$ cat config.mk
export PLATFORM = ihp-sg13g2
export DESIGN_NAME = if_fetch_queue
export DESIGN_NICKNAME = d
export VERILOG_FILES = /design/src/rtl/if_fetch_queue.sv
export SDC_FILE = /design/constraint.sdc
export NUM_CORES = 1
export LEC_CHECK = 0
export BUFFER_PORTS_ARGS = -buffer_cell sg13g2_buf_2
export CORE_UTILIZATION = 31
export DETAILED_ROUTE_END_ITERATION = 12
export SLEW_MARGIN = 10
export SYNTH_ARGS = -nofsm -noshare
export SYNTH_HDL_FRONTEND = slang
export SYNTH_SLANG_ARGS = --single-unit
$ cat constraint.sdc
create_clock -name clock -period 2.7 [get_ports clock]
set_input_delay 0.54 -clock clock [delete_from_list [all_inputs] [get_ports clock]]
set_output_delay 0.54 -clock clock [all_outputs]
set_load 0.05 [all_outputs]
$ cat src/rtl/if_fetch_queue.sv
// Instruction-fetch reader: one outstanding imem request, DEPTH-entry {pc,word} queue to decode.
// Optional IFQ_PERF_CNT_EN adds a saturating decode-starved cycle counter on port stall_cnt.
module if_fetch_queue #(
    parameter int                DEPTH    = 4,
    parameter int                ADDR_W   = 32,
    parameter int                DATA_W   = 32,
    parameter logic [ADDR_W-1:0] RESET_PC = '0
) (
    input  logic                     clock,
    input  logic                     reset,
    input  logic                     redirect_valid,
    input  logic [ADDR_W-1:0]        redirect_pc,
    output logic                     imem_req,
    output logic [ADDR_W-1:0]        imem_addr,
    input  logic                     imem_ack,
    input  logic [DATA_W-1:0]        imem_rdata,
    output logic                     inst_valid,
    input  logic                     inst_ready,
    output logic [DATA_W-1:0]        inst_data,
    output logic [ADDR_W-1:0]        inst_pc,
    output logic [$clog2(DEPTH):0]   count
`ifdef IFQ_PERF_CNT_EN
    ,
    output logic [31:0]              stall_cnt
`endif
);

    localparam int PW = $clog2(DEPTH);
    localparam int CW = PW + 1;

    typedef enum logic [1:0] {IDLE, REQ, DRAIN} state_t;

    state_t              state, state_next;
    logic [ADDR_W-1:0]   fetch_pc, fetch_pc_next;
    logic [ADDR_W-1:0]   addr_next;
    logic                req_next;
    logic [CW-1:0]       count_next;
    logic [PW-1:0]       wr_ptr, rd_ptr;
    logic [DATA_W-1:0]   data_mem [DEPTH];
    logic [ADDR_W-1:0]   pc_mem   [DEPTH];
    logic                push, pop;
    logic [CW:0]         occ_after;
    logic                room_after;

    assign inst_valid = (count != '0);
    assign inst_data  = inst_valid ? data_mem[rd_ptr] : '0;
    assign inst_pc    = inst_valid ? pc_mem[rd_ptr]   : '0;

    assign pop  = inst_valid & inst_ready;
    assign push = imem_ack & (state == REQ) & ~redirect_valid;

    // Occupancy once this ack lands; another request needs a free slot beyond it.
    assign occ_after  = {1'b0, count} + (CW+1)'(1) - (CW+1)'(pop);
    assign room_after = (occ_after < (CW+1)'(DEPTH));

    assign count_next = redirect_valid ? '0 : (count + CW'(push) - CW'(pop));

    always_comb begin
        state_next    = state;
        fetch_pc_next = fetch_pc;
        addr_next     = imem_addr;

        if (redirect_valid) begin
            fetch_pc_next = redirect_pc & ~ADDR_W'(3);
        end else if (push) begin
            fetch_pc_next = fetch_pc + ADDR_W'(4);
        end

        case (state)
            IDLE: begin
                if (redirect_valid || (count < CW'(DEPTH))) state_next = REQ;
            end
            REQ: begin
                if (imem_ack) begin
                    state_next = (redirect_valid || room_after) ? REQ : IDLE;
                end else if (redirect_valid) begin
                    state_next = DRAIN;
                end
            end
            DRAIN: begin
                if (imem_ack) state_next = REQ;
            end
            default: state_next = IDLE;
        endcase

        // A new address is launched only when a request starts fresh; otherwise it is held until ack.
        if ((state_next == REQ) && ((state != REQ) || imem_ack)) begin
            addr_next = fetch_pc_next;
        end
        req_next = (state_next != IDLE);
    end

    always_ff @(posedge clock) begin
        if (reset) begin
            state     <= IDLE;
            fetch_pc  <= RESET_PC;
            imem_req  <= 1'b0;
            imem_addr <= RESET_PC;
            wr_ptr    <= '0;
            rd_ptr    <= '0;
            count     <= '0;
        end else begin
            state     <= state_next;
            fetch_pc  <= fetch_pc_next;
            imem_req  <= req_next;
            imem_addr <= addr_next;
            count     <= count_next;
            if (redirect_valid) begin
                wr_ptr <= '0;
                rd_ptr <= '0;
            end else begin
                wr_ptr <= wr_ptr + PW'(push);
                rd_ptr <= rd_ptr + PW'(pop);
            end
        end
    end

    always_ff @(posedge clock) begin
        if (push) begin
            data_mem[wr_ptr] <= imem_rdata;
            pc_mem[wr_ptr]   <= fetch_pc;
        end
    end

`ifdef IFQ_PERF_CNT_EN
    always_ff @(posedge clock) begin
        if (reset) begin
            stall_cnt <= '0;
        end else if (!inst_valid && inst_ready && (stall_cnt != 32'hFFFF_FFFF)) begin
            stall_cnt <= stall_cnt + 32'd1;
        end
    end
`endif

endmodule

# --- Word-level counts from Yosys, hierarchy flattened ---
# Memories as Yosys holds them, arrays and structs flattened. A register that Yosys moved wholly into a read port is not among the register bits.
# Index checks and enable logic that the tools add are counted.
totals:
  reg_bits: 74
  ram_bits: 256
  mem_count: 2
op_classes:
  n_addsub: 7
  order_cmp: 2
  n_eq_ne: 4
  muxes: 14
  bitwise: 4
  reduce_logical: 8
mem_list:
  columns: ["name", "words", "word_bits", "read_ports", "rd_ports_with_merged_regs", "write_ports", "line", "text"]
  rows:
  - ["data_mem", 4, 32, 1, 1, 1, "39", "logic [DATA_W-1:0] data_mem [DEPTH];"]
  - ["pc_mem", 4, 32, 1, 1, 1, "40", "logic [ADDR_W-1:0] pc_mem [DEPTH];"]
op_table:
  columns: ["cell", "count"]
  rows:
  - ["2-to-1 mux 32 bit", 4]
  - ["adder 32 x 3 -> 32 bit (second input constant)", 1]
  - ["2-to-1 mux 2 bit", 6]
  - ["one-hot mux 2 bit (3 select lines)", 1]
  - ["adder 2 x 1 -> 2 bit", 2]
  - ["adder 3 x 1 -> 4 bit (second input constant)", 1]
  - ["equality test 2 x 1 -> 1 bit (second input constant)", 2]
  - ["less-than comparator 4 x 3 -> 1 bit (second input constant)", 1]
  - ["subtractor 4 x 1 -> 4 bit", 1]
  - ["adder 3 x 1 -> 3 bit", 1]
  - ["AND 1 bit", 3]
  - ["logical OR 1 bit", 3]
  - ["less-than comparator 3 bit (second input constant)", 1]
  - ["2-to-1 mux 1 bit", 3]
  - ["nonzero test 3 bit", 1]
  - ["subtractor 3 x 1 -> 3 bit", 1]
  - ["equality test 2 bit (second input constant)", 1]
  - ["zero test 2 bit", 1]
  - ["!= test 2 x 1 -> 1 bit (second input constant)", 1]
  - ["nonzero test 2 bit", 1]
  - ["OR reduction 2 bit", 1]
  - ["logical AND 1 bit", 1]
  - ["NOT 1 bit", 1]

# --- Longest topological paths before layout ---
# Gate-level depths: netlist of the first run.
depth:
  depth_word: 10
  depth_mapped: 9

# --- Worst setup path before layout of the first run ---
# OpenSTA, ideal clock, no wires.
synth_timing:
  path_kind: "flip-flop to output port"
  from: "register rd_ptr[0] (netlist name)"
  to: "output port inst_data[24]"
  arrival_time_ns: 1.225
  required_time_ns: 2.160
  setup_slack_ns: 0.935
  path_stages_with_launch: 6
  path_cell_list: "dfrbpq_1 > buf_1 > buf_1 > buf_2 > mux4_1 > and2_1"
synth_rtl:
  columns: ["item", "line", "text"]
  rows:
  - ["end: declaration", "19", "output logic [DATA_W-1:0] inst_data,"]

==> impl_metrics.tcl, run 1 <==
set metrics [dict create \
    status "completed" \
    final_nets 1802 \
    switching_share_pct 16.3 \
    root_buffer "buf_16" \
    die_area_sq_um 114000 \
    critPathLaunchType "flip-flop" \
    cts.sinks 330 \
    place_congestion 0.531 \
    portBuffers 167 \
    postCtsSetupRepairBufs 0 \
    drive_gt1_share_pct 15.0 \
    hold_buffers 0 \
    syn_area_sq_um 28300 \
    grt_pass1_wl_um 83600 \
    power_uw 12600 \
    drc 0 \
    min_from "imem_addr[2]" \
    ys_seq_area_share_pct 57.1 \
    initial_utilization_pct 31.4 \
    slew-limit-headroom_pct 83.0 \
    rows 79 \
    power_switching_uw 2060 \
    rsz0062_at_grt "no" \
    p_int_uw 10600 \
    cp.arrival_ps 1690 \
    skew_ps 4.14 \
    die_w_um 337 \
    cp-end-kind "output port" \
    nWellTaps 0 \
    synthCells 1173 \
    first_pass_iters 4 \
    die_h_um 337 \
    h-tree-depth 3 \
    yosysWarnings 1 \
    wl_per_cell_um 31.9 \
    p_seq_share_pct 56.9 \
    worst-path-max-fanout 8 \
    cts.reportedPaths.clkPinSlew_ps 30 \
    instances_no_fill 1738 \
    leakagePower_uw 3.69 \
    cpMaxStageDelayCell "dfrbpq_1" \
    slew_viol_final 0 \
    crit_type "flip-flop to output port" \
    power.density_nw_per_um2 365 \
    clock_latency_ps 280 \
    n_antenna_cell 0 \
    grt_pass1_vias 11000 \
    synth.distinct_cells 33 \
    dp_cells 1680 \
    antenna_found_initial 0 \
    crit_required_ps 2160 \
    cts_buffers 51 \
    critPathTopFamily "buffers and inverters" \
    holdCritPathClass "flip-flop to flip-flop" \
    drv_cap 0 \
    tns_ps 0 \
    area_growth_pct 22.3 \
    synth_seq_cells 330 \
    crit_top_cell "buf_2" \
    clockBufferDepth 3 \
    drt_iter0_markers 377 \
    via_count 9843 \
    overflow 0 \
    coreArea_sq_um 90200 \
    hpwlAfterDp_um 42300 \
    viasPerCell 5.66 \
    min_period_over_period_pct 82.7 \
    period_needed_ps 2230 \
    combPwrFrac_pct 6.3 \
    reg2reg_from "state[0]" \
    worst_pin_slew_ps 427 \
    cts_resized 0 \
    max-vdd-ir-drop_uv 11400 \
    p_clk_share_pct 36.8 \
    crit_start "rd_ptr[0]" \
    wirelength_um 55500 \
    slowest_delay_ps 340 \
    grt_use_total_pct 6.39 \
    drv_fanout 0 \
    syn_area_per_cell_sq_um 24.1 \
    max_freq_mhz 448 \
    path_cells "buf_1 > buf_2 > mux4_1 > and2_1 > buf_2" \
    worst-path-buf-inv 3 \
    pin_count 170 \
    grt_start_max_net_pins 9 \
    hold_viol_final 0 \
    postRouteAntennaNets 0 \
    cts_tree "done" \
    setup_viol 0 \
]
metal layers:
metal   vias to the layer above  routed length [um]  track usage [%]
Metal5                        -                   0                0
Metal4                        0                 219                0
Metal3                       42               25400             10.7
Metal2                     4517               29900             15.2
Metal1                     5284                   -                -
metrics by stage:
stage | setup WS (ps) | hold slack, ps | cell area (sq um) | utilization, %
2_1_floorplan | 935 | 290 | 30700 | -
3_3_place_gp | 459 | 289 | 32000 | 35.5
3_5_place_dp | 463 | 280 | 32000 | 35.5
4_1_cts | 374 | 296 | 34600 | 38.4
5_1_grt | 309 | 307 | 34600 | 38.4
6_report | 468 | 293 | 34600 | 38.4
synth_stat cells:
master / count / area, sq um
or4_1: 3 / 43.5
nor4_1: 8 / 87.1
buf_4: 22 / 319
nand3b_1: 3 / 38.1
buf_8: 8 / 189
buf_2: 22 / 200
tiehi: 1 / 7.26
dfrbpq_1: 330 / 16200
nor2b_1: 5 / 45.4
nor2_1: 40 / 290
xnor2_1: 28 / 406
nand4_1: 12 / 131
a22oi_1: 3 / 32.5
nand3_1: 38 / 345
and2_1: 79 / 717
nor3_1: 21 / 191
buf_16: 1 / 45.4
o21ai_1: 38 / 345
nand2_1: 42 / 305
a21oi_1: 22 / 200
xor2_1: 5 / 72.6
and4_1: 3 / 43.5
and3_1: 2 / 25.4
nand2b_1: 4 / 36.3
nor4_2: 2 / 43.5
mux2_1: 262 / 4750
or3_1: 12 / 152
nor2_2: 1 / 10.9
or2_1: 5 / 45.4
buf_1: 60 / 435
inv_1: 25 / 136
mux4_1: 64 / 2440
a21oi_2: 2 / 29.0
path summary, 6_finish.rpt:
path,to,slack (ps),cells past startpoint
max,inst_pc[5],470,5
min,imem_addr[2],290,2
max reg2reg,data_mem[1][7],830,7
min reg2reg,imem_addr[2],290,2
tightest hold or removal path: cells and delay by family (launching register included):
kind	cells	cell delay (ps)
and+or+nand+nor	1	30
DFF	1	170
AOI/OAI and AO/OA	1	50
sequential cells by signal, summed over array words and instances, names as in the netlist:
register and cells:
rd_ptr 2, wr_ptr 2, fetch_pc 32, imem_addr 32, count 3, pc_mem 128
state 2, data_mem 128, imem_req 1
layout make-up:
type	instances	area, sq um
inverters	25	136
flip-flops and latches	330	16200
multi-input cells	704	10800
tie cells	330	2400
fillers	5402	55500
clock buffers	58	2630
repair buffers	291	2490
power by group through the flow:
stage	combinational (uW)	sequential [uW]	clock (uW)
5_1_grt	881	7210	4880
3_5_place_dp	798	7240	0
4_1_cts	807	7190	4700
6_report	802	7190	4650
2_1_floorplan	575	7230	0
3_3_place_gp	790	7230	0
placed cells by master (no fill, tap or decap), types with 3 or more instances in the layout:
cell	instances
nand2b_1	4
xor2_1	5
a21oi_1	22
nor2_1	40
xnor2_1	28
and2_1	79
and4_1	3
nor2b_1	5
dfrbpq_1	330
a22oi_1	3
buf_1	94
nand3b_1	3
nor3_1	21
nand2_1	42
tiehi	330
o21ai_1	38
nand4_1	12
nor4_1	8
or4_1	3
mux4_1	64
buf_16	58
mux2_1	262
or2_1	5
or3_1	12
buf_2	194
inv_1	25
nand3_1	38
cells by family (layout without fill, tap and decap cells):
| family | Yosys count | count (layout) | share of synthesized area, % |
|---|---|---|---|
| other cells | 1 | 330 | 0.0256 |
| xor+xnor | 33 | 33 | 1.69 |
| compound gates | 65 | 65 | 2.14 |
| simple gates | 280 | 280 | 9.00 |
| mux | 326 | 326 | 25.4 |
| buf+inv | 138 | 374 | 4.68 |
| flops | 330 | 330 | 57.1 |
No activity file was read; power rests on OpenSTA's default activity.
==> run 2: changes to the inputs <==
- clock period: 2.7 -> 1.9 ns (I/O delays scaled with it)
==> run 2 against run 1 <==
  * Clock power up 42%
  * Final area grew 1.0%
  * Sequential power is 42% higher
  * Critical endpoint is now inst_pc[27]
  * Largest power group unchanged
==> impl_metrics.tcl, run 2 (synthesized netlist as in run 1, its figures left out) <==
set metrics [dict create \
    crit_top_cell "buf_2" \
    antenna_found_initial 0 \
    hpwlAfterDp_um 42300 \
    combPwrFrac_pct 6.4 \
    via_count 9810 \
    place_congestion 0.527 \
    max-vdd-ir-drop_uv 7630 \
    tns_ps 0 \
    p_seq_share_pct 56.9 \
    max_freq_mhz 576 \
    grt.busiest_layer "Metal2" \
    area_growth_pct 23.6 \
    holdCritPathClass "primary input to flip-flop" \
    n_antenna_cell 0 \
    switching_share_pct 16.1 \
    worst-path-buf-inv 3 \
    dp_cells 1690 \
    cp-end-kind "output port" \
    nWellTaps 0 \
    slew_viol_final 0 \
    drv_fanout 0 \
    hold_viol_final 0 \
    overflow 0 \
    pin_count 170 \
    wirelength_um 55200 \
    wl_metal3_um 25400 \
    final_common_cell "tiehi" \
    wl_metal4_um 498 \
    die_h_um 337 \
    grt_use_total_pct 6.33 \
    clockBufferDepth 3 \
    nFillCells 5424 \
    drv_cap 0 \
    slowest_delay_ps 280 \
    cts.reportedPaths.clkPinSlew_ps 20 \
    cts_buffers 51 \
    top_regs "data_mem: 128 flops, pc_mem: 128 flops" \
    drc 0 \
    leakagePower_uw 3.67 \
    rsz0062_at_grt "no" \
    grt_util_metal4_pct 0 \
    cts_tree "done" \
    use_metal2_pct 14.9 \
    skew_ps 6.17 \
    root_buffer "buf_16" \
    p_clk_share_pct 36.6 \
    crit_required_ps 1520 \
    clock_latency_ps 280 \
    drive_gt1_share_pct 16.8 \
    p_int_uw 15000 \
    final_nets 1812 \
    setup_viol 0 \
    min_period_over_period_pct 91.4 \
    coreArea_sq_um 90200 \
    drt-metal2-wl_um 29400 \
    instances_no_fill 1748 \
    final_cell_mix "tiehi (330), dfrbpq_1 (329), mux2_1 (262)" \
    status "completed" \
    place_ws_ps 43.5 \
    worst_slack_ps 162 \
    worst-path-max-fanout 8 \
    critPathTopFamily "buffers and inverters" \
    crit_type "flip-flop to output port" \
    grt_use_metal3_pct 10.8 \
    path_cells "buf_2 > buf_4 > mux4_1 > and2_1 > buf_2" \
    power.density_nw_per_um2 513 \
    h-tree-depth 3 \
    die_w_um 337 \
    grt_start_max_net_pins 9 \
    worst_pin_slew_ps 407 \
    die_area_sq_um 114000 \
    power_switching_uw 2890 \
    rows 79 \
    grt_pass1_vias 11100 \
    first_pass_iters 4 \
    postCtsSetupRepairBufs 0 \
    period_needed_ps 1740 \
    wl_per_cell_um 31.6 \
    portBuffers 167 \
    critPathLaunchType "flip-flop" \
    grt_pass1_wl_um 83200 \
    drt_iter0_markers 322 \
    cpMaxStageDelayCell "mux4_1" \
    postRouteAntennaNets 0 \
    cts.sinks 330 \
    slew-limit-headroom_pct 83.8 \
    viasPerCell 5.61 \
    cp.arrival_ps 1360 \
    initial_utilization_pct 31.4 \
]
==> run 2: cell count changes in the layout (fill, tap and decap cells not counted) <==
cell,change
buf_4,+5
or3_2,+1
dfrbpq_2,+1
buf_8,+13
dfrbpq_1,-1
or3_1,-1
buf_2,+13
buf_1,-21
==> run 2: worst paths after layout <==
kind / end / slack (ps) / start / cells past startpoint
max: inst_pc[27] / 160 / rd_ptr[0] / 5
max reg2reg: fetch_pc[14] / 250 / state[0] / 8
min reg2reg: imem_addr[27] / 290 / imem_addr[27] / 2
min: state[1] / 290 / imem_ack / 2
==> run 2: layout make-up <==
cell class,instances,area (sq um),area share [%]
clock buffers,58,2630,7.52
inverters,25,136,0.389
multi-input cells,704,10800,30.9
flip-flops and latches,330,16200,46.2
tie cells,330,2400,6.84
repair buffers,301,2840,8.11
==> run 2: power by group through the flow <==
stage | logic [uW] | clock network, uW | registers (uW)
after floorplan | 817 | 0 | 10300
after global placement | 1130 | 0 | 10300
after detailed placement | 1140 | 0 | 10300
after CTS | 1150 | 6660 | 10200
after global routing | 1260 | 6910 | 10300
final | 1150 | 6580 | 10200
==> run 2: metal layers <==
| layer | vias to the layer above | share of wire [%] |
|---|---|---|
| Metal1 | 5295 | - |
| Metal2 | 4450 | 53 |
| Metal3 | 65 | 46 |
| Metal4 | 0 | 0.90 |
| Metal5 | - | 0 |
==> run 2: per-stage QoR <==
stage | total power, uW | utilization, % | hold slack (ps) | instance area [sq um]
after floorplan | 11100 | - | 290 | 30700
after global placement | 11400 | 35.9 | 282 | 32400
after detailed placement | 11400 | 35.9 | 285 | 32400
after CTS | 18000 | 38.8 | 236 | 35000
after global routing | 18400 | 38.8 | 237 | 35000
final | 17900 | 38.8 | 285 | 35000
==> run 2: repair_timing <==
| item | in CTS | in global routing |
|---|---|---|
| hold buffers | 0 | 0 |
| resized for setup | 1 | 1 |
| cloned | 0 | 0 |
| endpoints found under the setup margin | 43 | 29 |
==> run 3: changes to the inputs <==
- MAX_ROUTING_LAYER: default -> Metal4
- clock period: 1.9 -> 1.8 ns (I/O delays scaled with it)
==> run 3 against run 2 <==
  * Worst setup slack worse by 17 ps
  * Die area stayed put
  * First-iteration DRC count is 5.3% higher
  * Sequential share of layout area is 0.29 points lower
  * Largest power group unchanged
  * Sequential cell count stayed put
  * Final area is 0.65% higher
  * Critical endpoint is now inst_pc[31]
==> impl_metrics.tcl, run 3 (synthesized netlist as in run 1, its figures left out) <==
set metrics [dict create \
    grt_use_total_pct 8.76 \
    p_clk_share_pct 36.8 \
    cp-end-kind "output port" \
    wl_per_cell_um 31.5 \
    hpwlAfterDp_um 42500 \
    min_period_over_period_pct 91.9 \
    portBuffers 167 \
    whs_ps 253 \
    worst_slack_ps 145 \
    die_w_um 337 \
    power_switching_uw 3080 \
    wirelength_um 55500 \
    setup_viol 0 \
    h-tree-depth 3 \
    path_cells "buf_8 > buf_2 > mux4_1 > and2_1 > buf_2" \
    max-vdd-ir-drop_uv 9360 \
    status "completed" \
    slew_viol_final 0 \
    critPathTopFamily "buffers and inverters" \
    slowest_delay_ps 310 \
    placed_area_sq_um 32400 \
    postRouteAntennaNets 0 \
    critPathLaunchType "flip-flop" \
    n_antenna_cell 0 \
    nWellTaps 0 \
    grt_start_max_net_pins 9 \
    max_freq_mhz 604 \
    final_cell_mix "tiehi (330), dfrbpq_1 (328), mux2_1 (262)" \
    tns_ps 0 \
    rows 79 \
    drt_iter0_markers 339 \
    overflow 0 \
    period_needed_ps 1650 \
    rsz0062_at_grt "no" \
    leakagePower_uw 3.67 \
    worst-path-max-fanout 8 \
    drv_fanout 0 \
    grt_pass1_wl_um 83400 \
    die_h_um 337 \
    slew-limit-headroom_pct 86.2 \
    instances_no_fill 1760 \
    combPwrFrac_pct 6.5 \
    cts_buffers 51 \
    p_seq_share_pct 56.8 \
    crit_type "flip-flop to output port" \
    first_pass_iters 5 \
    initial_utilization_pct 31.4 \
    crit_required_ps 1440 \
    drc 0 \
    cts_tree "done" \
    final_nets 1824 \
    nFillCells 5391 \
    switching_share_pct 16.3 \
    drv_cap 0 \
    final_cell_area_sq_um 35200 \
    area_growth_pct 24.4 \
    cts.reportedPaths.clkPinSlew_ps 30 \
    place_congestion 0.665 \
    worst_pin_slew_ps 347 \
    root_buffer "buf_16" \
    skew_ps 8.56 \
    antenna_found_initial 0 \
    viasPerCell 5.57 \
    via_count 9803 \
    top_regs "data_mem: 128 flops, pc_mem: 128 flops" \
    pin_count 170 \
    cp.arrival_ps 1290 \
    clockBufferDepth 3 \
    dp_cells 1699 \
    worst-path-buf-inv 3 \
    cpMaxStageDelayCell "mux4_1" \
    power.density_nw_per_um2 539 \
    p_int_uw 15900 \
    cts.sinks 330 \
    grt_pass1_vias 11200 \
    clock_latency_ps 280 \
    die_area_sq_um 114000 \
    coreArea_sq_um 90200 \
    final_common_cell "tiehi" \
    hold_viol_final 0 \
    holdCritPathClass "primary input to flip-flop" \
    crit_top_cell "buf_2" \
    drive_gt1_share_pct 18.0 \
    place_ws_ps -40.5 \
]
-- run 3: cell types whose count changed in the layout (fill, tap and decap cells not counted) --
cell / previous run / this run
dfrbpq_2: 1 / 2
dfrbpq_1: 329 / 328
buf_1: 73 / 63
buf_4: 7 / 25
buf_2: 207 / 211
-- run 3: metrics by stage --
| step | total power [uW] | util (%) |
|---|---|---|
| after CTS | 19100 | 39.0 |
| after floorplan | 11700 | - |
| final | 19000 | 39.1 |
| after global placement | 12000 | 36.0 |
| after global routing | 19500 | 39.1 |
| after detailed placement | 12100 | 36.0 |
-- run 3: per-layer routing --
layer / routed length [um] / up-vias / global-route usage (%)
Metal5: 0 / - / -
Metal2: 29500 / 4408 / 14.8
Metal4: 434 / 0 / 0.0297
Metal1: - / 5308 / -
Metal3: 25500 / 87 / 10.9
-- run 3: final cells by class --
type / count / area, sq um / area share [%]
tie: 330 / 2400 / 6.80
multi-input combinational: 704 / 10800 / 30.7
sequential: 330 / 16200 / 45.9
clock buffer: 58 / 2630 / 7.47
timing repair buffer: 313 / 3060 / 8.70
inverter: 25 / 136 / 0.386
-- run 3: final timing paths --
path         slack, ps  cells past startpoint          start            end
max                150                      5      rd_ptr[0]    inst_pc[31]
min                250                      2       imem_ack       state[1]
max reg2reg        150                      6       state[0]  pc_mem[0][12]
min reg2reg        290                      2  imem_addr[17]  imem_addr[17]
-- run 3: worst reg2reg max path: cells and delay by family (launching register included) --
kind	cells	stage delay, ps
AND/OR/NAND/NOR	2	490
buffers and inverters	3	590
multiplexers	1	200
flip-flops	1	240
-- run 3: timing repair --
| item | 4_1_cts | 5_1_grt |
|---|---|---|
| setup buffers | 3 | 0 |
| setup endpoints to repair | 63 | 48 |
| resized for setup | 9 | 17 |
| pin swaps | 1 | 0 |
| hold buffers | 0 | 0 |
-- run 3: power by group through the flow --
stage | registers [uW] | logic, uW | clock network (uW)
after floorplan | 10800 | 863 | 0
after global placement | 10800 | 1210 | 0
after detailed placement | 10900 | 1220 | 0
after CTS | 10800 | 1240 | 7080
after global routing | 10800 | 1350 | 7340
final | 10800 | 1230 | 6980
